### config.mk
export PLATFORM = ihp-sg13g2
export DESIGN_NAME = obb_state_driver
export DESIGN_NICKNAME = d
export VERILOG_FILES = /design/src/rtl/obb_state_driver.sv
export SDC_FILE = /design/constraint.sdc
export NUM_CORES = 2
export LEC_CHECK = 0
export BUFFER_PORTS_ARGS = -buffer_cell sg13g2_buf_2
export CORE_ASPECT_RATIO = 0.8
export CORE_MARGIN = 20
export CORE_UTILIZATION = 25
export DETAILED_ROUTE_END_ITERATION = 10
export SYNTH_ARGS = -nofsm -noshare
export SYNTH_HDL_FRONTEND = slang
export SYNTH_SLANG_ARGS = --single-unit
### constraint.sdc
create_clock -name Clk -period 14.5 [get_ports Clk]
set_input_delay 2.9 -clock Clk [delete_from_list [all_inputs] [get_ports Clk]]
set_output_delay 2.9 -clock Clk [all_outputs]
set_load 0.01 [all_outputs]
### src/rtl/obb_state_driver.sv
// obb_state_driver: per-frame oriented-bounding-box state update.
// A frame tick starts a four-step update: rotate u, accelerate/collide velocity,
// move and bounce position, then commit every output in a single edge.
module obb_state_driver #(
    parameter logic        [15:0] INIT_X   = 16'd20480,
    parameter logic        [15:0] INIT_Y   = 16'd15360,
    parameter logic signed [15:0] ROT_COS  = 16'sd16381,
    parameter logic signed [15:0] ROT_SIN  = 16'sd328,
    parameter logic signed [9:0]  ACCEL    = 10'sd8,
    parameter logic signed [9:0]  VMAX     = 10'sd192,
    parameter logic        [15:0] BOUND_R  = 16'd1280,
    parameter int unsigned        SCREEN_W = 640,
    parameter int unsigned        SCREEN_H = 480
) (
    input  logic               Clk,
    input  logic               Reset_n,
    input  logic               frame_tick,
    input  logic               is_collision,
    input  logic               rot_cw,
    input  logic               rot_ccw,
    input  logic        [1:0]  thrust_x,
    input  logic        [1:0]  thrust_y,
    // Positions reach 39680 on the right edge, so they are carried as raw 16-bit Q10.6 words.
    output logic        [15:0] pos_x,
    output logic        [15:0] pos_y,
    output logic signed [15:0] u_x,
    output logic signed [15:0] u_y,
    output logic signed [15:0] v_x,
    output logic signed [15:0] v_y,
    output logic               busy,
    output logic               update_done,
    output logic               overrun
);

    localparam logic signed [15:0] UNIT   = 16'sd16384;
    localparam logic signed [17:0] POS_LO = $signed({2'b00, BOUND_R});
    localparam logic signed [17:0] X_HI   = $signed(18'(SCREEN_W * 64)) - POS_LO;
    localparam logic signed [17:0] Y_HI   = $signed(18'(SCREEN_H * 64)) - POS_LO;

    typedef enum logic [2:0] {S_IDLE, S_ROT, S_ACC, S_MOVE, S_COMMIT} state_t;

    state_t state, next_state;

    logic                accept, do_rot, do_acc, do_move, do_commit;
    logic                cw_q, ccw_q, flip_q, coll_prev;
    logic signed [1:0]   thr_x_q, thr_y_q;
    logic signed [15:0]  u_x_sh, u_y_sh;
    logic        [15:0]  pos_x_sh, pos_y_sh;
    logic signed [9:0]   vel_x, vel_y;

    logic signed [15:0]  sin_eff, rot_x, rot_y;
    logic signed [31:0]  p_xc, p_ys, p_xs, p_yc;
    logic signed [9:0]   vel_x_acc, vel_y_acc, vel_x_mv, vel_y_mv;
    logic        [15:0]  pos_x_mv, pos_y_mv;

    // Round a Q4.28 sum back to Q2.14 and saturate to a unit magnitude.
    function automatic logic signed [15:0] rot_sat(input logic signed [32:0] acc);
        logic signed [32:0] r;
        r = (acc + 33'sd8192) >>> 14;
        if (r > 33'sd16384)       return UNIT;
        else if (r < -33'sd16384) return -UNIT;
        else                      return 16'(r);
    endfunction

    // Limit a velocity sum to [-VMAX, VMAX].
    function automatic logic signed [9:0] clamp_v(input logic signed [11:0] v);
        if (v > 12'(VMAX))       return VMAX;
        else if (v < -12'(VMAX)) return -VMAX;
        else                     return 10'(v);
    endfunction

    // Integrate one axis and reflect velocity off the keep-out margins.
    function automatic void bounce(input logic [15:0] p, input logic signed [9:0] v,
                                   input logic signed [17:0] hi,
                                   output logic [15:0] p_n, output logic signed [9:0] v_n);
        logic signed [17:0] s;
        logic signed [9:0]  a;
        s = $signed({2'b00, p}) + 18'(v);
        a = v[9] ? -v : v;
        if (s < POS_LO) begin
            p_n = BOUND_R;
            v_n = a;
        end else if (s > hi) begin
            p_n = 16'(hi);
            v_n = -a;
        end else begin
            p_n = 16'(s);
            v_n = v;
        end
    endfunction

    // State register.
    always_ff @(posedge Clk or negedge Reset_n) begin
        if (!Reset_n) state <= S_IDLE;
        else          state <= next_state;
    end

    // Next-state logic: fixed four-step sequence once a tick is accepted.
    always_comb begin
        next_state = state;
        case (state)
            S_IDLE:   if (frame_tick) next_state = S_ROT;
            S_ROT:    next_state = S_ACC;
            S_ACC:    next_state = S_MOVE;
            S_MOVE:   next_state = S_COMMIT;
            S_COMMIT: next_state = S_IDLE;
            default:  next_state = S_IDLE;
        endcase
    end

    // Per-state strobes steering the datapath registers.
    always_comb begin
        accept    = 1'b0;
        do_rot    = 1'b0;
        do_acc    = 1'b0;
        do_move   = 1'b0;
        do_commit = 1'b0;
        case (state)
            S_IDLE:   accept    = frame_tick;
            S_ROT:    do_rot    = 1'b1;
            S_ACC:    do_acc    = 1'b1;
            S_MOVE:   do_move   = 1'b1;
            S_COMMIT: do_commit = 1'b1;
            default:  ;
        endcase
    end

    // Datapath: rotation, acceleration with collision flip, and bounded motion.
    always_comb begin
        sin_eff = ccw_q ? -ROT_SIN : ROT_SIN;
        p_xc    = u_x_sh * ROT_COS;
        p_ys    = u_y_sh * sin_eff;
        p_xs    = u_x_sh * sin_eff;
        p_yc    = u_y_sh * ROT_COS;
        rot_x   = u_x_sh;
        rot_y   = u_y_sh;
        if (cw_q ^ ccw_q) begin
            rot_x = rot_sat(33'(p_xc) - 33'(p_ys));
            rot_y = rot_sat(33'(p_xs) + 33'(p_yc));
        end
        vel_x_acc = clamp_v(12'(vel_x) + 12'(thr_x_q) * 12'(ACCEL));
        vel_y_acc = clamp_v(12'(vel_y) + 12'(thr_y_q) * 12'(ACCEL));
        if (flip_q) begin
            vel_x_acc = -vel_x_acc;
            vel_y_acc = -vel_y_acc;
        end
        bounce(pos_x_sh, vel_x, X_HI, pos_x_mv, vel_x_mv);
        bounce(pos_y_sh, vel_y, Y_HI, pos_y_mv, vel_y_mv);
    end

    // Capture per-frame inputs, track busy/overrun and the collision edge.
    always_ff @(posedge Clk or negedge Reset_n) begin
        if (!Reset_n) begin
            cw_q      <= 1'b0;
            ccw_q     <= 1'b0;
            thr_x_q   <= 2'sd0;
            thr_y_q   <= 2'sd0;
            flip_q    <= 1'b0;
            coll_prev <= 1'b0;
            busy      <= 1'b0;
            overrun   <= 1'b0;
        end else begin
            if (accept) begin
                cw_q      <= rot_cw;
                ccw_q     <= rot_ccw;
                thr_x_q   <= $signed(thrust_x);
                thr_y_q   <= $signed(thrust_y);
                flip_q    <= is_collision & ~coll_prev;
                coll_prev <= is_collision;
                busy      <= 1'b1;
            end
            if (do_commit) busy <= 1'b0;
            if (frame_tick && state != S_IDLE) overrun <= 1'b1;
        end
    end

    // Shadow state: rotated axis, velocity (semi-implicit) and position.
    always_ff @(posedge Clk or negedge Reset_n) begin
        if (!Reset_n) begin
            u_x_sh   <= UNIT;
            u_y_sh   <= 16'sd0;
            pos_x_sh <= INIT_X;
            pos_y_sh <= INIT_Y;
            vel_x    <= 10'sd0;
            vel_y    <= 10'sd0;
        end else begin
            if (do_rot) begin
                u_x_sh <= rot_x;
                u_y_sh <= rot_y;
            end
            if (do_acc) begin
                vel_x <= vel_x_acc;
                vel_y <= vel_y_acc;
            end
            if (do_move) begin
                pos_x_sh <= pos_x_mv;
                pos_y_sh <= pos_y_mv;
                vel_x    <= vel_x_mv;
                vel_y    <= vel_y_mv;
            end
        end
    end

    // Atomic commit of every visible output plus the done pulse.
    always_ff @(posedge Clk or negedge Reset_n) begin
        if (!Reset_n) begin
            pos_x       <= INIT_X;
            pos_y       <= INIT_Y;
            u_x         <= UNIT;
            u_y         <= 16'sd0;
            v_x         <= 16'sd0;
            v_y         <= UNIT;
            update_done <= 1'b0;
        end else begin
            update_done <= do_commit;
            if (do_commit) begin
                pos_x <= pos_x_sh;
                pos_y <= pos_y_sh;
                u_x   <= u_x_sh;
                u_y   <= u_y_sh;
                v_x   <= -u_y_sh;
                v_y   <= u_x_sh;
            end
        end
    end

endmodule
======== After elaboration in Yosys (flattened, before gate mapping) ========
Index checks and enable logic that the tools add are counted.
word-level totals
  bits in registers ....................... 178
  bits of input ports ..................... 10
  output and inout port bits .............. 99
  word-level logic and storage cells ...... 104
operators by class
  add/subtract/negate cells ............... 15
  $mul .................................... 4
  $lt $le $gt $ge ......................... 12
  eq/ne operators ......................... 7
  muxes and demuxes ....................... 34
  bitwise logic cells ..................... 3
  reduce and logical (&&, ||, !) cells .... 8
operator list
  kind                    count
  $mux 10                 16
  $mux 16                 9
  $add 33x15->33 const B  2
  $mul 16x16->32          2
  $mul 16x15->31 const B  2
  $neg 10->10             6
  $gt 19x16->1 const B    2
  $lt 19x15->1 const B    2
  $add 17x10->18          2
  $lt 18x12->1 const B    2
  $add 32x31->33          1
  $sub 31x32->33          1
  $add 10x5->11           2
  $gt 11x9->1 const B     2
  $lt 11x9->1 const B     2
  $gt 18x16->1 const B    1
  $gt 18x17->1 const B    1
  $neg 16->16             1
  $pmux 3 s4              1
  $mux 1                  7
  $eq 3x2->1 const B      2
  $ne 3x1->1 const B      2
  $reduce_and 2->1        3
  $reduce_bool 2->1       2
  10 further kinds        10

======== Logic depth before layout (Yosys ltp) ========
  depth in word-level cells ............... 8
  gate-level depth with buffers ........... 43
  depth with buffers taken out ............ 28

======== Worst setup path after synthesis ========
OpenSTA, ideal clock, no wires.
  path type ............................... register to register
  from .................................... register u_y_sh[5]
  to ...................................... register u_y_sh[12]
  library setup time ...................... 0.128 ns
  arrival ................................. 4.484 ns
  required time ........................... 14.372 ns
  setup slack ............................. 9.888 ns
  stages on the path, launching flop included .. 36
  path buffers ............................ 7
  clock period less this slack ............ 4.612 ns
  path through ............................ dfrbpq_1 -> buf_16 -> buf_16 -> xor2_1 -> mux2_1 -> a221oi_1 -> xor2_1 -> xor2_1 -> xnor2_1 -> xnor2_1 -> xor2_1 -> a21o_2 -> buf_8 -> a221oi_1 -> nor4_2 -> xor2_1 -> mux2_1 -> nor4_2 -> o21ai_1 -> and2_1 -> buf_8 -> o21ai_1 -> a21oi_2 -> a21o_1 -> a21o_1 -> buf_4 -> a21oi_1 -> a21oi_2 -> o21ai_1 -> a21oi_1 -> or3_1 -> a221oi_1 -> o21ai_1 -> buf_8 -> buf_16 -> a22oi_1
on the way
  cells in the longest elaborated chain, start to end .. 6
  elaborated cells on any way between the ends .. 7
  classes of those cells .................. add/sub (2); mul (1); order compare (2); mux (2)
RTL lines
  item                    RTL line  RTL
  start, declared         47        logic signed [15:0] u_x_sh, u_y_sh;
  start signal, assigned  189       u_y_sh <= rot_y;
  $mul 16x15->31 *        134       p_yc = u_y_sh * ROT_COS;
  $add 32x31->33 *        139       rot_y = rot_sat(33'(p_xs) + 33'(p_yc));
  $add 33x15->33 *        59        r = (acc + 33'sd8192) >>> 14;
  $lt 19x15->1            61        else if (r < -33'sd16384) return -UNIT;
  $mux 16                 61
  $mux 16 *               60        if (r > 33'sd16384) return UNIT;
Mark *: on every way between the ends. The rest lies on a longest branch, timed or not.
A chain may end at the register's enable or synchronous reset.

======== Final worst setup path ========
  from .................................... register u_x_sh[6]
  to ...................................... register u_y_sh[1]
on the way
  cells in the longest elaborated chain, start to end .. 6
  elaborated cells on any way between the ends .. 7
  classes of those cells .................. add/sub (2); mul (1); order compare (2); mux (2)
RTL lines
  item                    RTL line  RTL
  start, declared         47
  start signal, assigned  188       u_x_sh <= rot_x;
  $mul 16x16->32 *        133       p_xs = u_x_sh * sin_eff;
  $add 32x31->33 *        139
  $add 33x15->33 *        59
  $lt 19x15->1            61
  $mux 16                 61
  $mux 16 *               60
Marks and branches as above.

==> impl_results.rst <==
.. list-table::
   :header-rows: 1

   * - Metric
     - Value
   * - Final ANT Viol Nets
     - 0
   * - Fraction of the cycle the final worst path needs
     - 0.470
   * - Area Overhead vs Synth
     - -5.07%
   * - Commonest non-fill, non-tap cell in the layout
     - sg13g2_xnor2_1
   * - CTS HTree Levels
     - 5
   * - Worst-case reg-to-reg path depth
     - 31
   * - Num tapcells
     - 0
   * - Number of warning messages in the yosys log
     - 1
   * - Commonest non-fill, non-tap cells in the layout
     - sg13g2_xnor2_1 (896), sg13g2_o21ai_1 (886), sg13g2_nand2_1 (794)
   * - Final total negative setup slack
     - 0 ps
   * - Biggest cell delay along the critical path
     - 450 ps
   * - TritonCTS clock tree
     - built
   * - Horiz. Die Dim
     - 695 um
   * - Worst hold path stage count
     - 1
   * - CTS root buffer
     - sg13g2_buf_16
   * - Startpoint of the tightest hold check path
     - overrun
   * - Antenna cells
     - 0
   * - Max Cap Viol
     - 0
   * - Pin slew with the least headroom to its limit
     - 832 ps
   * - Synth Cell Area
     - 85900 um2
   * - RSZ-0062 raised after global routing
     - false
   * - Hold Violations, Final
     - 0
   * - Aggregate routed wire length
     - 249000 um
   * - Number of synthesized register bits
     - 175
   * - Highest clock rate
     - 147 MHz
   * - DRC violation count after routing
     - 0
   * - CTS resizes
     - 0
   * - DPL Wire Length
     - 210000 um
   * - R2R Path Start
     - u_x_sh[6]
   * - Multiplexer share of the synthesized area
     - 0.0222
   * - Run status
     - finished with violations
   * - Max Fanout on Critical Path
     - 8
   * - Area of the core
     - 339000 um2
   * - Total congestion overflow
     - 0
   * - Port bufs
     - 107
   * - Initial drt markers
     - 4319
   * - Net count reported at finish
     - 7333
   * - First-pass GRT wire length
     - 362000 um
   * - Area fraction in compound gates after synthesis
     - 0.251
   * - Final critical-path required period
     - 6820 ps
   * - Unique cell type count in the Yosys netlist
     - 42
   * - Start point of the critical path
     - u_x_sh[6]
   * - Top_reg_cell synth
     - sg13g2_dfrbpq_1
   * - Die height
     - 564 um
   * - Number of antenna violations at the first check in global routing
     - 0
   * - Worst path bufs/invs
     - 6
   * - Mapped Nets
     - 7751
   * - Total vias in the final route
     - 52300
   * - Endpoint required time on the critical path
     - 14650 ps
   * - Path type of the worst min-delay path
     - flop to flop
   * - Fill cell count
     - 24200
   * - Area of the multi-input gates
     - 64400 um2
   * - Insertion delay of the later-clocked pin in the worst-skew pair
     - 350 ps
   * - Final setup violating endpoints
     - 0
   * - Critical path class
     - flop to flop
   * - GPL Wtd Cong
     - 0.585
   * - Cts hold-fix bufs
     - 0
   * - Total clock sinks
     - 175
   * - Instance count of the mapped netlist
     - 7741
   * - Crit path capture type
     - flop
   * - Fraction of layout instances using a drive strength above 1
     - 0.0275
   * - Combined flip-flop and latch cell area
     - 8570 um2
   * - Family of cells with the greatest summed delay on the critical path
     - compound AO/OA/AOI/OAI gates
   * - Main combinational cell family by area after synthesis
     - simple AND/OR/NAND/NOR gates
   * - Worst path arrival time
     - 6980 ps
   * - Proportion of synthesized chip area in sequential cells
     - 0.0998
   * - Worst clock skew
     - 45.4 ps
   * - Number of placement rows
     - 137
   * - Area share of and/or/nand/nor cells after synthesis
     - 0.283
   * - Inst Count DP
     - 7272
   * - Vias in the first global route
     - 49600
   * - Worst path depth
     - 31
   * - Post-CTS clock slew at the launch and capture registers of the worst setup and hold paths
     - 20 ps
   * - Detailed-router iteration count before antenna repair
     - 7
   * - Worst setup SP type
     - flop
   * - Maximum number of pins on one net before global-route repair
     - 17
   * - Total die area
     - 392000 um2
   * - Worst path setup slack after routing
     - 7680 ps
   * - Cts bufs inserted
     - 49
   * - Number of max-fanout violations in the final report
     - 1
   * - Average wire length per cell after detail routing
     - 33.9 um
   * - IO Pins
     - 109
   * - Dpl ws
     - 7880 ps
   * - Post-detailed-route via-to-cell ratio
     - 7.13
   * - Post-synthesis area per instance
     - 11.1 um2
   * - Max Root-Sink Buffers
     - 3
   * - Final Max Slew Viols
     - 0
   * - Post-layout instance count excluding filler cells
     - 7336
   * - Effective utilization at floorplan
     - 0.253
   * - Failing checks
     - fanout limit
   * - Relative max-transition margin
     - 0.668
   * - Xor and xnor area share after synthesis
     - 0.193
   * - Crit path max-delay cell type
     - sg13g2_a221oi_1
   * - GRT Resource Usage Total
     - 0.0783
   * - Setup Fix Bufs, Post-CTS
     - 0
==> cells by family after synthesis <==
family,Yosys count
xor+xnor,1144
mux,104
other cells,1
flops,175
simple gates,2835
buf+inv,1345
compound gates,2137
==> area by class of cell <==
type                            instances  area share
Clock buffer                           49      0.0273
Tie cell                                1   0.0000890
Timing Repair Buffer                  695      0.0642
Sequential cell                       175       0.105
Inverter                              181      0.0122
Clock inverter                         15     0.00100
Multi-Input combinational cell       6220       0.790
==> per-stage QoR <==
step	utilization	hold WS, ps	instance area (um2)
floorplan	-	280	85900
global placement	0.234	271	79200
detailed placement	0.234	275	79200
CTS	0.240	281	81600
global route	0.240	299	81600
finish	0.240	277	81600
==> per-layer routing <==
metal	global-route usage	routed length (um)
Metal2	0.152	96600
Metal3	0.151	129000
Metal4	0.00405	17600
Metal5	0.00503	6090
==> cell usage after synthesis (all sizes together), types with 53 or more instances <==
cell | count | area share
inv | 181 | 0.012
nor2b | 140 | 0.015
and2 | 163 | 0.017
a22oi | 185 | 0.023
nor2 | 629 | 0.053
nand3b | 53 | 0.0078
xnor2 | 896 | 0.15
xor2 | 248 | 0.042
mux2 | 103 | 0.022
and3 | 59 | 0.0087
dfrbpq | 175 | 0.10
buf | 1163 | 0.14
o21ai | 886 | 0.094
or3 | 65 | 0.0096
nand2b | 193 | 0.020
or2 | 108 | 0.011
nor3 | 193 | 0.021
a21oi | 648 | 0.069
nand2 | 797 | 0.067
nor4 | 61 | 0.0082
nand4 | 74 | 0.0094
a221oi | 156 | 0.026
a21o | 262 | 0.039
nand3 | 266 | 0.028
==> worst register-to-register path: cells and delay by family, from the launching register on <==
| family | cells | stage delay (ps) |
|---|---|---|
| DFF | 1 | 210 |
| xor gates and xnor gates | 8 | 1750 |
| and+or+nand+nor | 6 | 1180 |
| AOI/OAI and AO/OA | 11 | 2240 |
| buffers and inverters | 6 | 1280 |
==> state kept, by name (all words and copies together) (netlist names) <==
register,flops
pos_x,16
pos_x_sh,16
u_x_sh,16
u_y,16
u_y_sh,16
v_y,16
pos_y,15
pos_y_sh,15
v_x,15
vel_x,10
vel_y,10
state,3
thr_x_q,2
thr_y_q,2
busy,1
ccw_q,1
coll_prev,1
cw_q,1
flip_q,1
overrun,1
update_done,1
==> final timing paths <==
kind | to | slack (ps)
max in group asynchronous | u_x_sh[3] | 9730
setup / recovery | u_y_sh[1] | 7680
hold / removal | overrun | 280
min in group asynchronous | coll_prev | 2810
setup reg to reg | u_y_sh[1] | 7680
hold reg to reg | overrun | 280
Power is left out: the tool's default activity adds up to more than one toggle a clock period on the data nets, which glitch-free logic cannot reach.
